`src/rtl/dmem_arbiter_if.sv`:
```
// Request, response and memory-command bundle for the two-port data-memory arbiter.
// The slave modport is the arbiter; the master side is the requesters plus the memory.
interface dmem_arbiter_if #(
    parameter int N = 32
);
    logic         p0_req;
    logic         p0_we;
    logic         p0_byte;
    logic         p0_signed;
    logic [N-1:0] p0_addr;
    logic [N-1:0] p0_wdata;
    logic         p1_req;
    logic         p1_we;
    logic         p1_byte;
    logic         p1_signed;
    logic [N-1:0] p1_addr;
    logic [N-1:0] p1_wdata;
    logic         p0_ack;
    logic         p1_ack;
    logic [N-1:0] rsp_rdata;
    logic         rsp_err;
    logic [N-1:0] mem_address;
    logic [N-1:0] mem_in_data;
    logic [N-1:0] mem_out_data;
    logic         mem_read_enable;
    logic         mem_write_enable;
    logic         mem_isByte;

    modport slave (
        input  p0_req, p0_we, p0_byte, p0_signed, p0_addr, p0_wdata,
        input  p1_req, p1_we, p1_byte, p1_signed, p1_addr, p1_wdata,
        input  mem_out_data,
        output p0_ack, p1_ack, rsp_rdata, rsp_err,
        output mem_address, mem_in_data, mem_read_enable, mem_write_enable, mem_isByte
    );

    modport master (
        output p0_req, p0_we, p0_byte, p0_signed, p0_addr, p0_wdata,
        output p1_req, p1_we, p1_byte, p1_signed, p1_addr, p1_wdata,
        output mem_out_data,
        input  p0_ack, p1_ack, rsp_rdata, rsp_err,
        input  mem_address, mem_in_data, mem_read_enable, mem_write_enable, mem_isByte
    );
endinterface

```
`src/rtl/dmem_arbiter.sv`:
```
// Round-robin two-port arbiter and access sequencer for the byte-addressed data memory.
// One registered memory command per grant; every access ends with a one-cycle ack.
module dmem_arbiter #(
    parameter int N          = 32,
    parameter int ADDR_WIDTH = 12
) (
    input logic           clk,
    input logic           rst_n,
    dmem_arbiter_if.slave bus
);
    typedef enum logic [1:0] {IDLE = 2'd0, ACCESS = 2'd1, RESP = 2'd2} state_t;

    localparam logic [ADDR_WIDTH-1:0] WORD_MAX = ADDR_WIDTH'((1 << ADDR_WIDTH) - 4);

    state_t       state_q, state_d;
    logic         last_grant_q, last_grant_d;
    logic         port_q, port_d;
    logic         signed_q, signed_d;
    logic         mem_re_q, mem_re_d;
    logic         mem_we_q, mem_we_d;
    logic         mem_is_byte_q, mem_is_byte_d;
    logic [N-1:0] mem_address_q, mem_address_d;
    logic [N-1:0] mem_in_data_q, mem_in_data_d;
    logic [N-1:0] rsp_rdata_q, rsp_rdata_d;
    logic         rsp_err_q, rsp_err_d;
    logic         p0_ack_q, p0_ack_d;
    logic         p1_ack_q, p1_ack_d;

    logic         gnt;
    logic         g_we, g_byte, g_signed, g_err;
    logic [N-1:0] g_addr, g_wdata;

    function automatic logic [N-1:0] extend_byte(input logic [7:0] b, input logic sgn);
        return {{(N-8){sgn & b[7]}}, b};
    endfunction

    // On a tie the port that did not win last time is chosen.
    assign gnt      = (bus.p0_req && bus.p1_req) ? !last_grant_q : bus.p1_req;
    assign g_we     = gnt ? bus.p1_we     : bus.p0_we;
    assign g_byte   = gnt ? bus.p1_byte   : bus.p0_byte;
    assign g_signed = gnt ? bus.p1_signed : bus.p0_signed;
    assign g_addr   = gnt ? bus.p1_addr   : bus.p0_addr;
    assign g_wdata  = gnt ? bus.p1_wdata  : bus.p0_wdata;
    assign g_err    = (g_addr[N-1:ADDR_WIDTH] != '0) ||
                      (!g_byte && (g_addr[1:0] != 2'b00)) ||
                      (!g_byte && (g_addr[ADDR_WIDTH-1:0] > WORD_MAX));

    always_comb begin
        state_d       = state_q;
        last_grant_d  = last_grant_q;
        port_d        = port_q;
        signed_d      = signed_q;
        mem_re_d      = 1'b0;
        mem_we_d      = 1'b0;
        mem_is_byte_d = mem_is_byte_q;
        mem_address_d = mem_address_q;
        mem_in_data_d = mem_in_data_q;
        rsp_rdata_d   = rsp_rdata_q;
        rsp_err_d     = rsp_err_q;
        p0_ack_d      = 1'b0;
        p1_ack_d      = 1'b0;
        case (state_q)
            IDLE: begin
                if (bus.p0_req || bus.p1_req) begin
                    port_d = gnt;
                    if (bus.p0_req && bus.p1_req) last_grant_d = gnt;
                    if (g_err) begin
                        rsp_err_d   = 1'b1;
                        rsp_rdata_d = '0;
                        p0_ack_d    = !gnt;
                        p1_ack_d    = gnt;
                        state_d     = RESP;
                    end else begin
                        mem_address_d = g_addr;
                        mem_in_data_d = g_wdata;
                        mem_is_byte_d = g_byte;
                        mem_re_d      = !g_we;
                        mem_we_d      = g_we;
                        signed_d      = g_signed;
                        state_d       = ACCESS;
                    end
                end
            end
            ACCESS: begin
                // The memory acted on the mid-cycle negedge; its read data is settled here.
                p0_ack_d  = !port_q;
                p1_ack_d  = port_q;
                rsp_err_d = 1'b0;
                if (mem_re_q) begin
                    rsp_rdata_d = mem_is_byte_q ? extend_byte(bus.mem_out_data[7:0], signed_q)
                                                : bus.mem_out_data;
                end else begin
                    rsp_rdata_d = '0;
                end
                state_d = RESP;
            end
            RESP:    state_d = IDLE;
            default: state_d = IDLE;
        endcase
    end

    always_ff @(posedge clk or negedge rst_n) begin
        if (!rst_n) begin
            state_q       <= IDLE;
            last_grant_q  <= 1'b1;
            port_q        <= 1'b0;
            signed_q      <= 1'b0;
            mem_re_q      <= 1'b0;
            mem_we_q      <= 1'b0;
            mem_is_byte_q <= 1'b0;
            mem_address_q <= '0;
            mem_in_data_q <= '0;
            rsp_rdata_q   <= '0;
            rsp_err_q     <= 1'b0;
            p0_ack_q      <= 1'b0;
            p1_ack_q      <= 1'b0;
        end else begin
            state_q       <= state_d;
            last_grant_q  <= last_grant_d;
            port_q        <= port_d;
            signed_q      <= signed_d;
            mem_re_q      <= mem_re_d;
            mem_we_q      <= mem_we_d;
            mem_is_byte_q <= mem_is_byte_d;
            mem_address_q <= mem_address_d;
            mem_in_data_q <= mem_in_data_d;
            rsp_rdata_q   <= rsp_rdata_d;
            rsp_err_q     <= rsp_err_d;
            p0_ack_q      <= p0_ack_d;
            p1_ack_q      <= p1_ack_d;
        end
    end

    assign bus.p0_ack           = p0_ack_q;
    assign bus.p1_ack           = p1_ack_q;
    assign bus.rsp_rdata        = rsp_rdata_q;
    assign bus.rsp_err          = rsp_err_q;
    assign bus.mem_address      = mem_address_q;
    assign bus.mem_in_data      = mem_in_data_q;
    assign bus.mem_read_enable  = mem_re_q;
    assign bus.mem_write_enable = mem_we_q;
    assign bus.mem_isByte       = mem_is_byte_q;
endmodule

```
`src/flat_wrapper.sv`:
```
// flat-port wrapper written by rule: the top's interface ports become plain ports
module dmem_arbiter_flat 
#(
    parameter int N          = 32,
    parameter int ADDR_WIDTH = 12
)
  (clk, rst_n, bus_p0_req, bus_p0_we, bus_p0_byte, bus_p0_signed, bus_p0_addr, bus_p0_wdata, bus_p1_req, bus_p1_we, bus_p1_byte, bus_p1_signed, bus_p1_addr, bus_p1_wdata, bus_mem_out_data, bus_p0_ack, bus_p1_ack, bus_rsp_rdata, bus_rsp_err, bus_mem_address, bus_mem_in_data, bus_mem_read_enable, bus_mem_write_enable, bus_mem_isByte);
  dmem_arbiter_if #(.N(N)) bus_i ();
  input logic clk;
  input logic rst_n;
  input wire logic [$bits(bus_i.p0_req)-1:0] bus_p0_req;
  input wire logic [$bits(bus_i.p0_we)-1:0] bus_p0_we;
  input wire logic [$bits(bus_i.p0_byte)-1:0] bus_p0_byte;
  input wire logic [$bits(bus_i.p0_signed)-1:0] bus_p0_signed;
  input wire logic [$bits(bus_i.p0_addr)-1:0] bus_p0_addr;
  input wire logic [$bits(bus_i.p0_wdata)-1:0] bus_p0_wdata;
  input wire logic [$bits(bus_i.p1_req)-1:0] bus_p1_req;
  input wire logic [$bits(bus_i.p1_we)-1:0] bus_p1_we;
  input wire logic [$bits(bus_i.p1_byte)-1:0] bus_p1_byte;
  input wire logic [$bits(bus_i.p1_signed)-1:0] bus_p1_signed;
  input wire logic [$bits(bus_i.p1_addr)-1:0] bus_p1_addr;
  input wire logic [$bits(bus_i.p1_wdata)-1:0] bus_p1_wdata;
  input wire logic [$bits(bus_i.mem_out_data)-1:0] bus_mem_out_data;
  output wire logic [$bits(bus_i.p0_ack)-1:0] bus_p0_ack;
  output wire logic [$bits(bus_i.p1_ack)-1:0] bus_p1_ack;
  output wire logic [$bits(bus_i.rsp_rdata)-1:0] bus_rsp_rdata;
  output wire logic [$bits(bus_i.rsp_err)-1:0] bus_rsp_err;
  output wire logic [$bits(bus_i.mem_address)-1:0] bus_mem_address;
  output wire logic [$bits(bus_i.mem_in_data)-1:0] bus_mem_in_data;
  output wire logic [$bits(bus_i.mem_read_enable)-1:0] bus_mem_read_enable;
  output wire logic [$bits(bus_i.mem_write_enable)-1:0] bus_mem_write_enable;
  output wire logic [$bits(bus_i.mem_isByte)-1:0] bus_mem_isByte;
  assign bus_i.p0_req = bus_p0_req;
  assign bus_i.p0_we = bus_p0_we;
  assign bus_i.p0_byte = bus_p0_byte;
  assign bus_i.p0_signed = bus_p0_signed;
  assign bus_i.p0_addr = bus_p0_addr;
  assign bus_i.p0_wdata = bus_p0_wdata;
  assign bus_i.p1_req = bus_p1_req;
  assign bus_i.p1_we = bus_p1_we;
  assign bus_i.p1_byte = bus_p1_byte;
  assign bus_i.p1_signed = bus_p1_signed;
  assign bus_i.p1_addr = bus_p1_addr;
  assign bus_i.p1_wdata = bus_p1_wdata;
  assign bus_i.mem_out_data = bus_mem_out_data;
  assign bus_p0_ack = bus_i.p0_ack;
  assign bus_p1_ack = bus_i.p1_ack;
  assign bus_rsp_rdata = bus_i.rsp_rdata;
  assign bus_rsp_err = bus_i.rsp_err;
  assign bus_mem_address = bus_i.mem_address;
  assign bus_mem_in_data = bus_i.mem_in_data;
  assign bus_mem_read_enable = bus_i.mem_read_enable;
  assign bus_mem_write_enable = bus_i.mem_write_enable;
  assign bus_mem_isByte = bus_i.mem_isByte;
  dmem_arbiter #(.N(N), .ADDR_WIDTH(ADDR_WIDTH)) u_core (.clk(clk), .rst_n(rst_n), .bus(bus_i));
endmodule
```
`config.mk`:
```
export PLATFORM = asap7
export DESIGN_NAME = dmem_arbiter_flat
export DESIGN_NICKNAME = d
export VERILOG_FILES = /design/src/rtl/dmem_arbiter_if.sv /design/src/rtl/dmem_arbiter.sv /design/src/flat_wrapper.sv
export SDC_FILE = /design/constraint.sdc
export NUM_CORES = 1
export LEC_CHECK = 0
export BUFFER_PORTS_ARGS = -buffer_cell BUFx2_ASAP7_75t_R
export CAP_MARGIN = 0
export CORE_UTILIZATION = 47
export CORNER = TC
export CTS_CLUSTER_SIZE = 14
export DETAILED_ROUTE_END_ITERATION = 8
export PLACE_DENSITY = 0.78
export SLEW_MARGIN = 20
export SYNTH_ARGS = -nofsm -noshare
export SYNTH_HDL_FRONTEND = slang
export SYNTH_SLANG_ARGS = --single-unit
```
`constraint.sdc`:
```
# times in ps, capacitances in fF
create_clock -name clk -period 602 [get_ports clk]
set_input_delay 180.6 -clock clk [delete_from_list [all_inputs] [get_ports clk]]
set_output_delay 180.6 -clock clk [all_outputs]
set_load 0.5 [all_outputs]
```
==> qor.yml, run 1 <==
run_status:
  status: "complete, no violations"
cts:
  ctsLongestPathBuffers: 2
  cts_resized: 0
  htreeDepth: 3
  cts.sinks: 107
  cts_root_buf: "BUFx4"
  cts_made_buffers: 9
  postCtsHoldBufs: 0
  clkTransAtPathRegs_ps: 30
  cts_setup_buffers: 0
  clk_latency_ps: 66
  cts_tree: "done"
layout:
  nets: 1129
  area_growth_pct: 32.0
  n_antenna_cell: 0
  drive_gt1_share_pct: 39.9
timing:
  skew_ps: 4.83
  slew_violations: 0
  slew-limit-headroom_pct: 26.0
  rsz0062_at_grt: "no"
  final.setup.tns_ps: 0
  hold_violations: 0
  setup_viol: 0
  period_share_pct: 70.8
  worst_pin_slew_ps: 237
  max_freq_ghz: 2.35
  post-route-min-period_ps: 426
synthesis:
  synth_cells: 601
  synth_top_cell_by_area: "DFFASRHQNx1"
  synthTopCellsByCount: "INVx1, DFFASRHQNx1, OAI21x1"
  yosys-top-cells-area: "DFFASRHQNx1, OAI21x1, AOI21x1"
  yosys_register_bits: 107
  syn_area_per_cell_sq_um: 0.140
  yosysSeqAreaShare_pct: 48.4
  synth_most_common_cell: "INVx1"
  async_reset_ff_share_pct: 100
  synth_ff_type: "DFFASRHQNx1"
  syn_area_sq_um: 83.9
  synth.top_cell.area_share_pct: 48.4
  synth_cell_types: 25
  yosysWarnings: 1
die:
  rows: 49
  dieArea_sq_um: 236
  start_util_pct: 47.7
  io_pins: 272
  die_height_um: 15.4
  die_x_um: 15.4
  core_sq_um: 176
pwr:
  swShare_pct: 34.2
  leakage_nw: 90.1
  p_total_uw: 358
  pwr-share-seq_pct: 41.9
  switching_power_uw: 122
  ir_drop_mv: 1.20
  internal-power_uw: 235
  pwr_density_cell_mw_per_mm2: 3230
  power.share.clock_pct: 32.3
  p_comb_share_pct: 25.8
routing:
  wirelength_um: 2070
  avgRoutedWirePerCell_um: 1.95
  drc: 0
  viasPerCell: 6.36
  drtAntennaViolNets: 0
  m2Wirelength_um: 697
  dr.pass1.iters: 3
  via_count: 6757
  drtIter0Drc: 145
  m4_wirelength_um: 339
  wl_m3_um: 938
min_path:
  hold_class: "reg -> reg"
  worstHoldStart: "u_core.bus.rsp_rdata[25]"
critical_path:
  r2r_start: "u_core.last_grant_q"
  startpoint: "bus_p1_req"
  worstPathArrival_ps: 472
  cp_data_required_time_ps: 648
  crit_type: "in -> reg"
  cp-end-kind: "register"
  critPathMaxFanout: 48
  startpoint_type: "input pin"
grt:
  grt_pass1_wl_um: 3250
  gr-total-overflow: 0
  track_usage_pct: 10.9
  grt_pass1_vias: 6597
  grt_max_degree: 68
placement:
  portBuffers: 271
  place_congestion: 0.617
  hpwl_um: 1600
flow_run:
  max-cap-violations: 0
-- critical path, cell delays in order --
cell      delay, ps
BUFx2            18
INVx2            13
AOI21x1          61
OA21x2           47
AOI211x1         16
BUFx3            61
NAND2x1          30
AO32x1           29
-- cells by family (layout without fill, tap and decap cells) --
group,Yosys count,in the layout,synth area share (%)
compound gates,167,167,22.9
simple gates,163,163,18.1
buf+inv,162,419,10.4
flops,107,107,48.4
other cells,1,107,0.0522
xor+xnor,1,1,0.191
-- power groups by stage --
stage	Clock (mW)	Sequential [mW]	Combinational, mW
floorplan	0	0.155	0.0616
global placement	0	0.155	0.0921
detailed placement	0	0.155	0.0925
CTS	0.117	0.150	0.0925
global route	0.123	0.150	0.0976
finish	0.115	0.150	0.0923
-- through the flow --
stage	hold slack (ps)	area [sq um]	worst slack, ps	utilization, %	instances
2_1_floorplan	54.8	88.5	194	-	707
3_3_place_gp	56.0	109	117	62.0	1046
3_5_place_dp	56.5	109	112	62.0	1046
4_1_cts	55.0	111	182	63.0	1062
5_1_grt	55.5	111	165	63.0	1062
6_report	54.4	111	176	63.0	1062
-- layout by cell type, fill, tap and decap left out, types with 3 or more instances in the layout --
master and instances:
BUFx3 13, OR2x2 46, AO211x2 3, OA21x2 6, AO32x1 3, BUFx2 273
AOI21x1 47, AND2x2 26, NAND2x1 27, OR4x1 10, AO21x1 29, TIEHIx1 107
INVx1 116, OAI21x1 70, OR3x1 5, BUFx4 9, DFFASRHQNx1 107, OAI22x1 8
AND4x1 46
-- cell type report --
| class | count | area (sq um) |
|---|---|---|
| clock buffers | 14 | 1.55 |
| repair buffers | 285 | 21.1 |
| clock inverters | 2 | 0.204 |
| fillers | 1003 | 65.1 |
| flip-flops and latches | 107 | 40.6 |
| inverters | 118 | 5.19 |
| multi-input cells | 331 | 34.5 |
| tie cells | 107 | 4.68 |
| well taps | 98 | 2.86 |
-- state kept, by name, summed over array words and instances (netlist names), 2 cells and up --
name                    flops
u_core.bus.rsp_rdata       32
u_core.bus.mem_in_data     32
u_core.state_q              2
u_core.bus.mem_address     32
-- routing by layer --
metal | vias to the layer above | GRT usage (%) | share of wire, %
M1 | 2556 | - | -
M2 | 3567 | 24.0 | 34
M3 | 514 | 20.4 | 45
M4 | 120 | 5.96 | 16
M5 | 0 | 3.44 | 4.7
M6 | 0 | 0 | 0
M7 | - | 0 | 0
-- path summary, 6_finish.rpt --
path	to	slack [ps]	depth (start not counted)
max	u_core.bus.p1_ack	176	8
min	u_core.bus.rsp_rdata[25]	54	1
max in group asynchronous	u_core.bus.mem_in_data[7]	326	2
max reg2reg	u_core.bus.mem_address[8]	229	7
min in group asynchronous	u_core.bus.rsp_rdata[15]	133	1
min reg2reg	u_core.bus.rsp_rdata[25]	54	1
Power figures use the tool's default switching activity.
==> inputs of run 2 (changes only) <==
- clock period: 602 -> 420 ps (I/O delays scaled with it)
==> run 2 against run 1 <==
Compared with the run above:
- flip-flop and latch count stayed put
- clock skew is 0.96 ps lower
- design area is 0.33% higher
- sequential share of layout area is 0.12 points lower
- sequential power is 43% higher
- worst hold slack better by 0.36 ps
- die area stayed put
- critical path type is now reg -> reg
==> qor.yml, run 2 (synthesis gave the netlist of run 1 again) <==
cts:
  cts_setup_buffers: 0  # unchanged
  cts_made_buffers: 9  # unchanged
  cts_tree: "done"
  clkTransAtPathRegs_ps: 31  # about the same
  cts_root_buf: "BUFx4"
  cts.sinks: 107  # unchanged
  clk_latency_ps: 66  # about the same
  cts_resized: 0  # unchanged
  ctsLongestPathBuffers: 2  # unchanged
  htreeDepth: 3  # unchanged
  postCtsHoldBufs: 0  # unchanged
timing:
  worst_pin_slew_ps: 237  # +0.377 ps
  whs_ps: 54.8  # +0.359 ps
  period_share_pct: 79.5
  final.setup.tns_ps: 0  # unchanged
  rsz0062_at_grt: "no"
  post-route-min-period_ps: 334
  hold_violations: 0  # unchanged
  setup_ws_ps: 86.1  # -89.7 ps
  max_freq_ghz: 2.99
  skew_ps: 3.87  # -0.962 ps
  slew_violations: 0  # unchanged
  setup_viol: 0  # unchanged
  slew-limit-headroom_pct: 25.9  # -0.12 points
placement:
  numPlacedInstances: 1047  # +0.096%
  portBuffers: 271  # unchanged
  pre_cts_ws_ps: 27.6  # -84.0 ps
  hpwl_um: 1620  # +1.0%
  place_congestion: 0.638  # +3.4%
  placed_area_sq_um: 109  # +0.24%
routing:
  via_count: 6796  # +0.58%
  viasPerCell: 6.39  # +0.48%
  drtIter0Drc: 178  # +23%
  dr.pass1.iters: 3  # unchanged
  m2Wirelength_um: 748  # +7.3%
  drc: 0  # unchanged
  wirelength_um: 2080  # +0.34%
  wl_m3_um: 917  # -2.2%
  avgRoutedWirePerCell_um: 1.96  # +0.24%
  m4_wirelength_um: 311  # -8.3%
  drtAntennaViolNets: 0  # unchanged
critical_path:
  cp_top_family: "simple AND/OR/NAND/NOR gates"
  cp_data_required_time_ps: 479  # -169 ps
  worstPathCellList: "INVx2, AOI21x1, OR3x1, AOI211x1, BUFx3, AND4x1, AOI21x1"
  cp-end-kind: "register"
  crit_top_cell: "AOI21x1"
  cpMaxStageDelayCell: "DFFASRHQNx1"
  startpoint_type: "register"
  slowest_delay_ps: 72  # +11 ps
  critPathMaxFanout: 48  # unchanged
  worstPathArrival_ps: 393  # -79 ps
  cp.buffers_inverters: 2  # -1
  crit_type: "reg -> reg"
layout:
  fin_cells: 1063  # +0.094%
  final_cell_area_sq_um: 111  # +0.33%
  n_antenna_cell: 0  # unchanged
  fillCellCount: 980  # -2.3%
  most-common-layout-cells: "BUFx2, INVx1, DFFASRHQNx1, TIEHIx1, OAI21x1"
  layout_commonest_cell: "BUFx2"
  area_growth_pct: 32.4
  drive_gt1_share_pct: 40.0  # +0.062 points
  nets: 1130  # +0.089%
  final_util_pct: 63.2  # +0.21 points
die:
  core_sq_um: 176  # unchanged
  rows: 49  # unchanged
  dieArea_sq_um: 236  # unchanged
  die_x_um: 15.4  # unchanged
  io_pins: 272  # unchanged
  start_util_pct: 47.7  # unchanged
  die_height_um: 15.4  # unchanged
pwr:
  pwr_density_cell_mw_per_mm2: 4690  # +45%
  ir_drop_mv: 1.96  # +63%
  p_total_uw: 520  # +45%
  leakage_nw: 90.9  # +0.87%
grt:
  grt_pass1_vias: 6546  # -0.77%
  track_usage_pct: 10.8  # -0.070 points
  gr-total-overflow: 0  # unchanged
  grt_max_degree: 49  # -28%
  grt_pass1_wl_um: 3240  # about the same
flow_run:
  max-cap-violations: 0  # unchanged
run_status:
  status: "complete, no violations"
min_path:
  hold_class: "reg -> reg"
==> run 2: power by group <==
part	internal, mW	leakage, nW	switching, mW
clock network	0.0701	2.32	0.103
logic	0.0568	70.3	0.0762
registers	0.212	18.3	0.00278
==> run 2: per-layer routing <==
| metal | part of all wire, % | global-route usage, % | up-vias |
|---|---|---|---|
| M3 | 44 | 19.6 | 507 |
| M5 | 4.9 | 3.72 | 0 |
| M6 | 0 | 0 | 0 |
| M2 | 36 | 24.7 | 3606 |
| M1 | - | - | 2558 |
| M7 | 0 | 0 | - |
| M4 | 15 | 5.69 | 125 |
==> run 2: worst paths after layout <==
kind | cells past startpoint | end | slack (ps) | startpoint
max | 7 | u_core.bus.mem_address[6] | 86 | u_core.last_grant_q
min in group asynchronous | 1 | u_core.bus.rsp_rdata[11] | 62 | rst_n
max reg2reg | 7 | u_core.bus.mem_address[6] | 86 | u_core.last_grant_q
max in group asynchronous | 2 | u_core.bus.mem_address[2] | 253 | rst_n
min reg2reg | 1 | u_core.bus.rsp_rdata[21] | 55 | u_core.bus.rsp_rdata[21]
min | 1 | u_core.bus.rsp_rdata[21] | 55 | u_core.bus.rsp_rdata[21]
==> run 2: area by class of cell <==
type / count / area (sq um) / share of cell area [%]
clock buffers: 12 / 1.47 / 1.33
clock inverters: 4 / 0.379 / 0.341
inverters: 118 / 5.19 / 4.68
multi-input cells: 331 / 34.5 / 31.1
flip-flops and latches: 107 / 40.6 / 36.5
well taps: 98 / 2.86 / 2.57
tie cells: 107 / 4.68 / 4.22
repair buffers: 286 / 21.4 / 19.3
==> inputs of run 3 (changes only) <==
- ABC_AREA: not set -> 1
- PLACE_DENSITY: 0.78 -> 0.76
- clock period: 420 -> 350 ps (I/O delays scaled with it)
==> run 3 against run 2 <==
Compared with the run above:
- the flow now finishes with violations (setup timing)
- first-iteration DRC count fell by 29%
- area after synthesis rose by 14%
- combinational power rose by 76%
- largest power group is now combinational logic
- routed wire length rose by 1.8%
- critical path type unchanged
- setup slack got worse by 92 ps
- clock-buffer cell count did not move
- critical path depth rose by 4
- via count rose by 6.8%
==> qor.yml, run 3 <==
layout:
  fin_cells: 1225  # +15%
  nets: 1286  # +14%
  area_growth_pct: 32.0
  n_antenna_cell: 0  # unchanged
  drive_gt1_share_pct: 36.6  # -3.4 points
  most-common-layout-cells: "BUFx2, INVx1, NAND2x1"
  fillCellCount: 1094  # +12%
  layout_commonest_cell: "BUFx2"
  final_cell_area_sq_um: 126  # +14%
synthesis:
  syn_area_per_cell_sq_um: 0.131  # -5.9%
  synth_most_common_cell: "INVx1"
  yosys_register_bits: 107  # unchanged
  yosys-top-cells-area: "DFFASRHQNx1, NAND2x1, OAI21x1"
  async_reset_ff_share_pct: 100  # unchanged
  synth_ff_type: "DFFASRHQNx1"
  syn_area_sq_um: 95.7  # +14%
  synth.top_cell.area_share_pct: 42.4  # -6.0 points
  synth_cell_types: 24  # -4.0%
  yosysWarnings: 1  # unchanged
  synthTopCellsByCount: "INVx1, NAND2x1, DFFASRHQNx1"
  synth_cells: 729  # +21%
  synth_top_cell_by_area: "DFFASRHQNx1"
  yosysSeqAreaShare_pct: 42.4  # -6.0 points
routing:
  via_count: 7257  # +6.8%
  viasPerCell: 5.92  # -7.3%
  dr.pass1.iters: 4  # +1
  drtIter0Drc: 126  # -29%
  avgRoutedWirePerCell_um: 1.73  # -12%
  drtAntennaViolNets: 0  # unchanged
  wirelength_um: 2120  # +1.8%
  drc: 0  # unchanged
timing:
  slew_violations: 0  # unchanged
  period_share_pct: 102  # +22 points
  hold_violations: 0  # unchanged
  slew-limit-headroom_pct: 51.5  # +26 points
  setup_viol: 37  # +37
  rsz0062_at_grt: "yes"
  setup_ws_ps: -6.05  # -92.1 ps
  max_freq_ghz: 2.81  # -6.2%
  skew_ps: 5.02  # +1.15 ps
  worst_pin_slew_ps: 155  # -82.2 ps
  post-route-min-period_ps: 356  # +22.1 ps
min_path:
  hold_class: "in -> async"
cts:
  cts_root_buf: "BUFx4"
  cts_tree: "done"
  cts.sinks: 107  # unchanged
  postCtsHoldBufs: 0  # unchanged
  cts_made_buffers: 9  # unchanged
  htreeDepth: 3  # unchanged
  clk_latency_ps: 67  # about the same
  clkTransAtPathRegs_ps: 31  # about the same
  ctsLongestPathBuffers: 2  # unchanged
die:
  rows: 52  # +6.1%
  dieArea_sq_um: 265  # +12%
  die_height_um: 16.3  # +6.0%
  start_util_pct: 48.0  # +0.31 points
  die_x_um: 16.3  # +6.0%
  core_sq_um: 199  # +13%
  io_pins: 272  # unchanged
grt:
  grt_pass1_wl_um: 3400  # +4.9%
  track_usage_pct: 9.93  # -0.88 points
  grt_max_degree: 49  # unchanged
  grt_pass1_vias: 7214  # +10%
  gr-total-overflow: 0  # unchanged
critical_path:
  cp-end-kind: "register"
  startpoint_type: "register"
  cp_data_required_time_ps: 400  # -79 ps
  critPathMaxFanout: 28  # -42%
  crit_type: "reg -> reg"
  worstPathArrival_ps: 406  # +13 ps
pwr:
  leakage_nw: 100  # +10%
  p_total_uw: 641  # +23%
  ir_drop_mv: 2.33  # +19%
  pwr_density_cell_mw_per_mm2: 5070  # +8.3%
run_status:
  violations: "setup timing"
  status: "complete, but fails checks"
placement:
  numPlacedInstances: 1206  # +15%
  placed_area_sq_um: 124  # +14%
  hpwl_um: 1690  # +4.5%
  place_congestion: 0.554  # -13%
  portBuffers: 271  # unchanged
flow_run:
  max-cap-violations: 0  # unchanged
[run 3: cell count changes in the layout (fill, tap and decap cells not counted), sizes merged, moves of 31 or more]
cell	delta
AO21	+41
OR2	-46
AOI21	-43
NAND2	+110
AND2	+39
NAND3	+46
AND4	-45
BUF	+31
[run 3: report_power, final]
part	leakage, nW	internal [mW]	total (mW)	switching, mW
combinational	82.9	0.101	0.234	0.134
sequential	15.2	0.204	0.206	0.00276
clock	2.17	0.0776	0.200	0.123
total	100	0.382	0.641	0.259
[run 3: kinds of logic after synthesis]
kind of cell    count (synthesis)  synth area share [%]
compound gates                161                  17.6
other cells                     1                0.0457
simple gates                  273                  28.7
xor+xnor                        1                 0.168
flops                         107                  42.4
buf+inv                       186                  11.1
[run 3: final timing paths]
kind | startpoint | to | slack (ps) | cells past startpoint
max in group asynchronous | rst_n | u_core.bus.rsp_rdata[20] | 197 | 2
min in group clk | u_core.bus.rsp_rdata[23] | u_core.bus.rsp_rdata[23] | 55 | 1
hold reg to reg | u_core.bus.rsp_rdata[23] | u_core.bus.rsp_rdata[23] | 55 | 1
setup reg to reg | u_core.last_grant_q | u_core.bus.mem_in_data[15] | -6 | 11
setup / recovery | u_core.last_grant_q | u_core.bus.mem_in_data[15] | -6 | 11
hold / removal | rst_n | u_core.bus.mem_address[19] | 51 | 1
[run 3: layer usage]
metal | up-vias | global-route usage (%) | wire length, um
M1 | 2889 | - | -
M2 | 3744 | 21.0 | 731
M3 | 471 | 19.0 | 956
M4 | 153 | 4.67 | 280
M5 | 0 | 4.34 | 148
M6 | 0 | 0 | 0
M7 | - | 0 | 0
[run 3: worst max-delay path: stages, from the launching register on]
cell,delay [ps]
DFFASRHQNx1,72
OAI21x1,32
BUFx4f,42
NOR2x1,19
OAI22x1,19
NOR2x1,17
NAND3x1,23
NOR2x2,24
INVx3,15
BUFx24,28
OAI21x1,16
NAND2x1,15
[run 3: timing repair]
action | CTS | global route
gates cloned | 3 | 0
endpoints found under the setup margin | 59 | 102
pin swaps | 1 | 2
setup buffers | 0 | 0
resized for setup | 6 | 1
[run 3: final cells by class]
cell class | instances | area [sq um] | area share (%)
Clock inverter | 4 | 0.394 | 0.311
Timing Repair Buffer | 317 | 25.4 | 20.1
Tie cell | 107 | 4.68 | 3.70
Clock buffer | 12 | 1.37 | 1.08
Tap cell | 104 | 3.03 | 2.40
Sequential cell | 107 | 40.6 | 32.1
Multi-Input combinational cell | 435 | 44.7 | 35.4
Inverter | 139 | 6.25 | 4.95
[run 3: metrics by stage]
stage / hold WS, ps / utilization, % / setup TNS [ps] / setup WS (ps)
floorplan: 54.8 / - / -2929 / -39.9
global placement: 55.9 / 62.3 / -6486 / -69.7
detailed placement: 56.4 / 62.3 / -7279 / -79.2
CTS: 52.9 / 63.4 / 0 / 0.152
global route: 49.5 / 63.4 / -1390 / -21.3
finish: 50.6 / 63.4 / -105 / -6.05
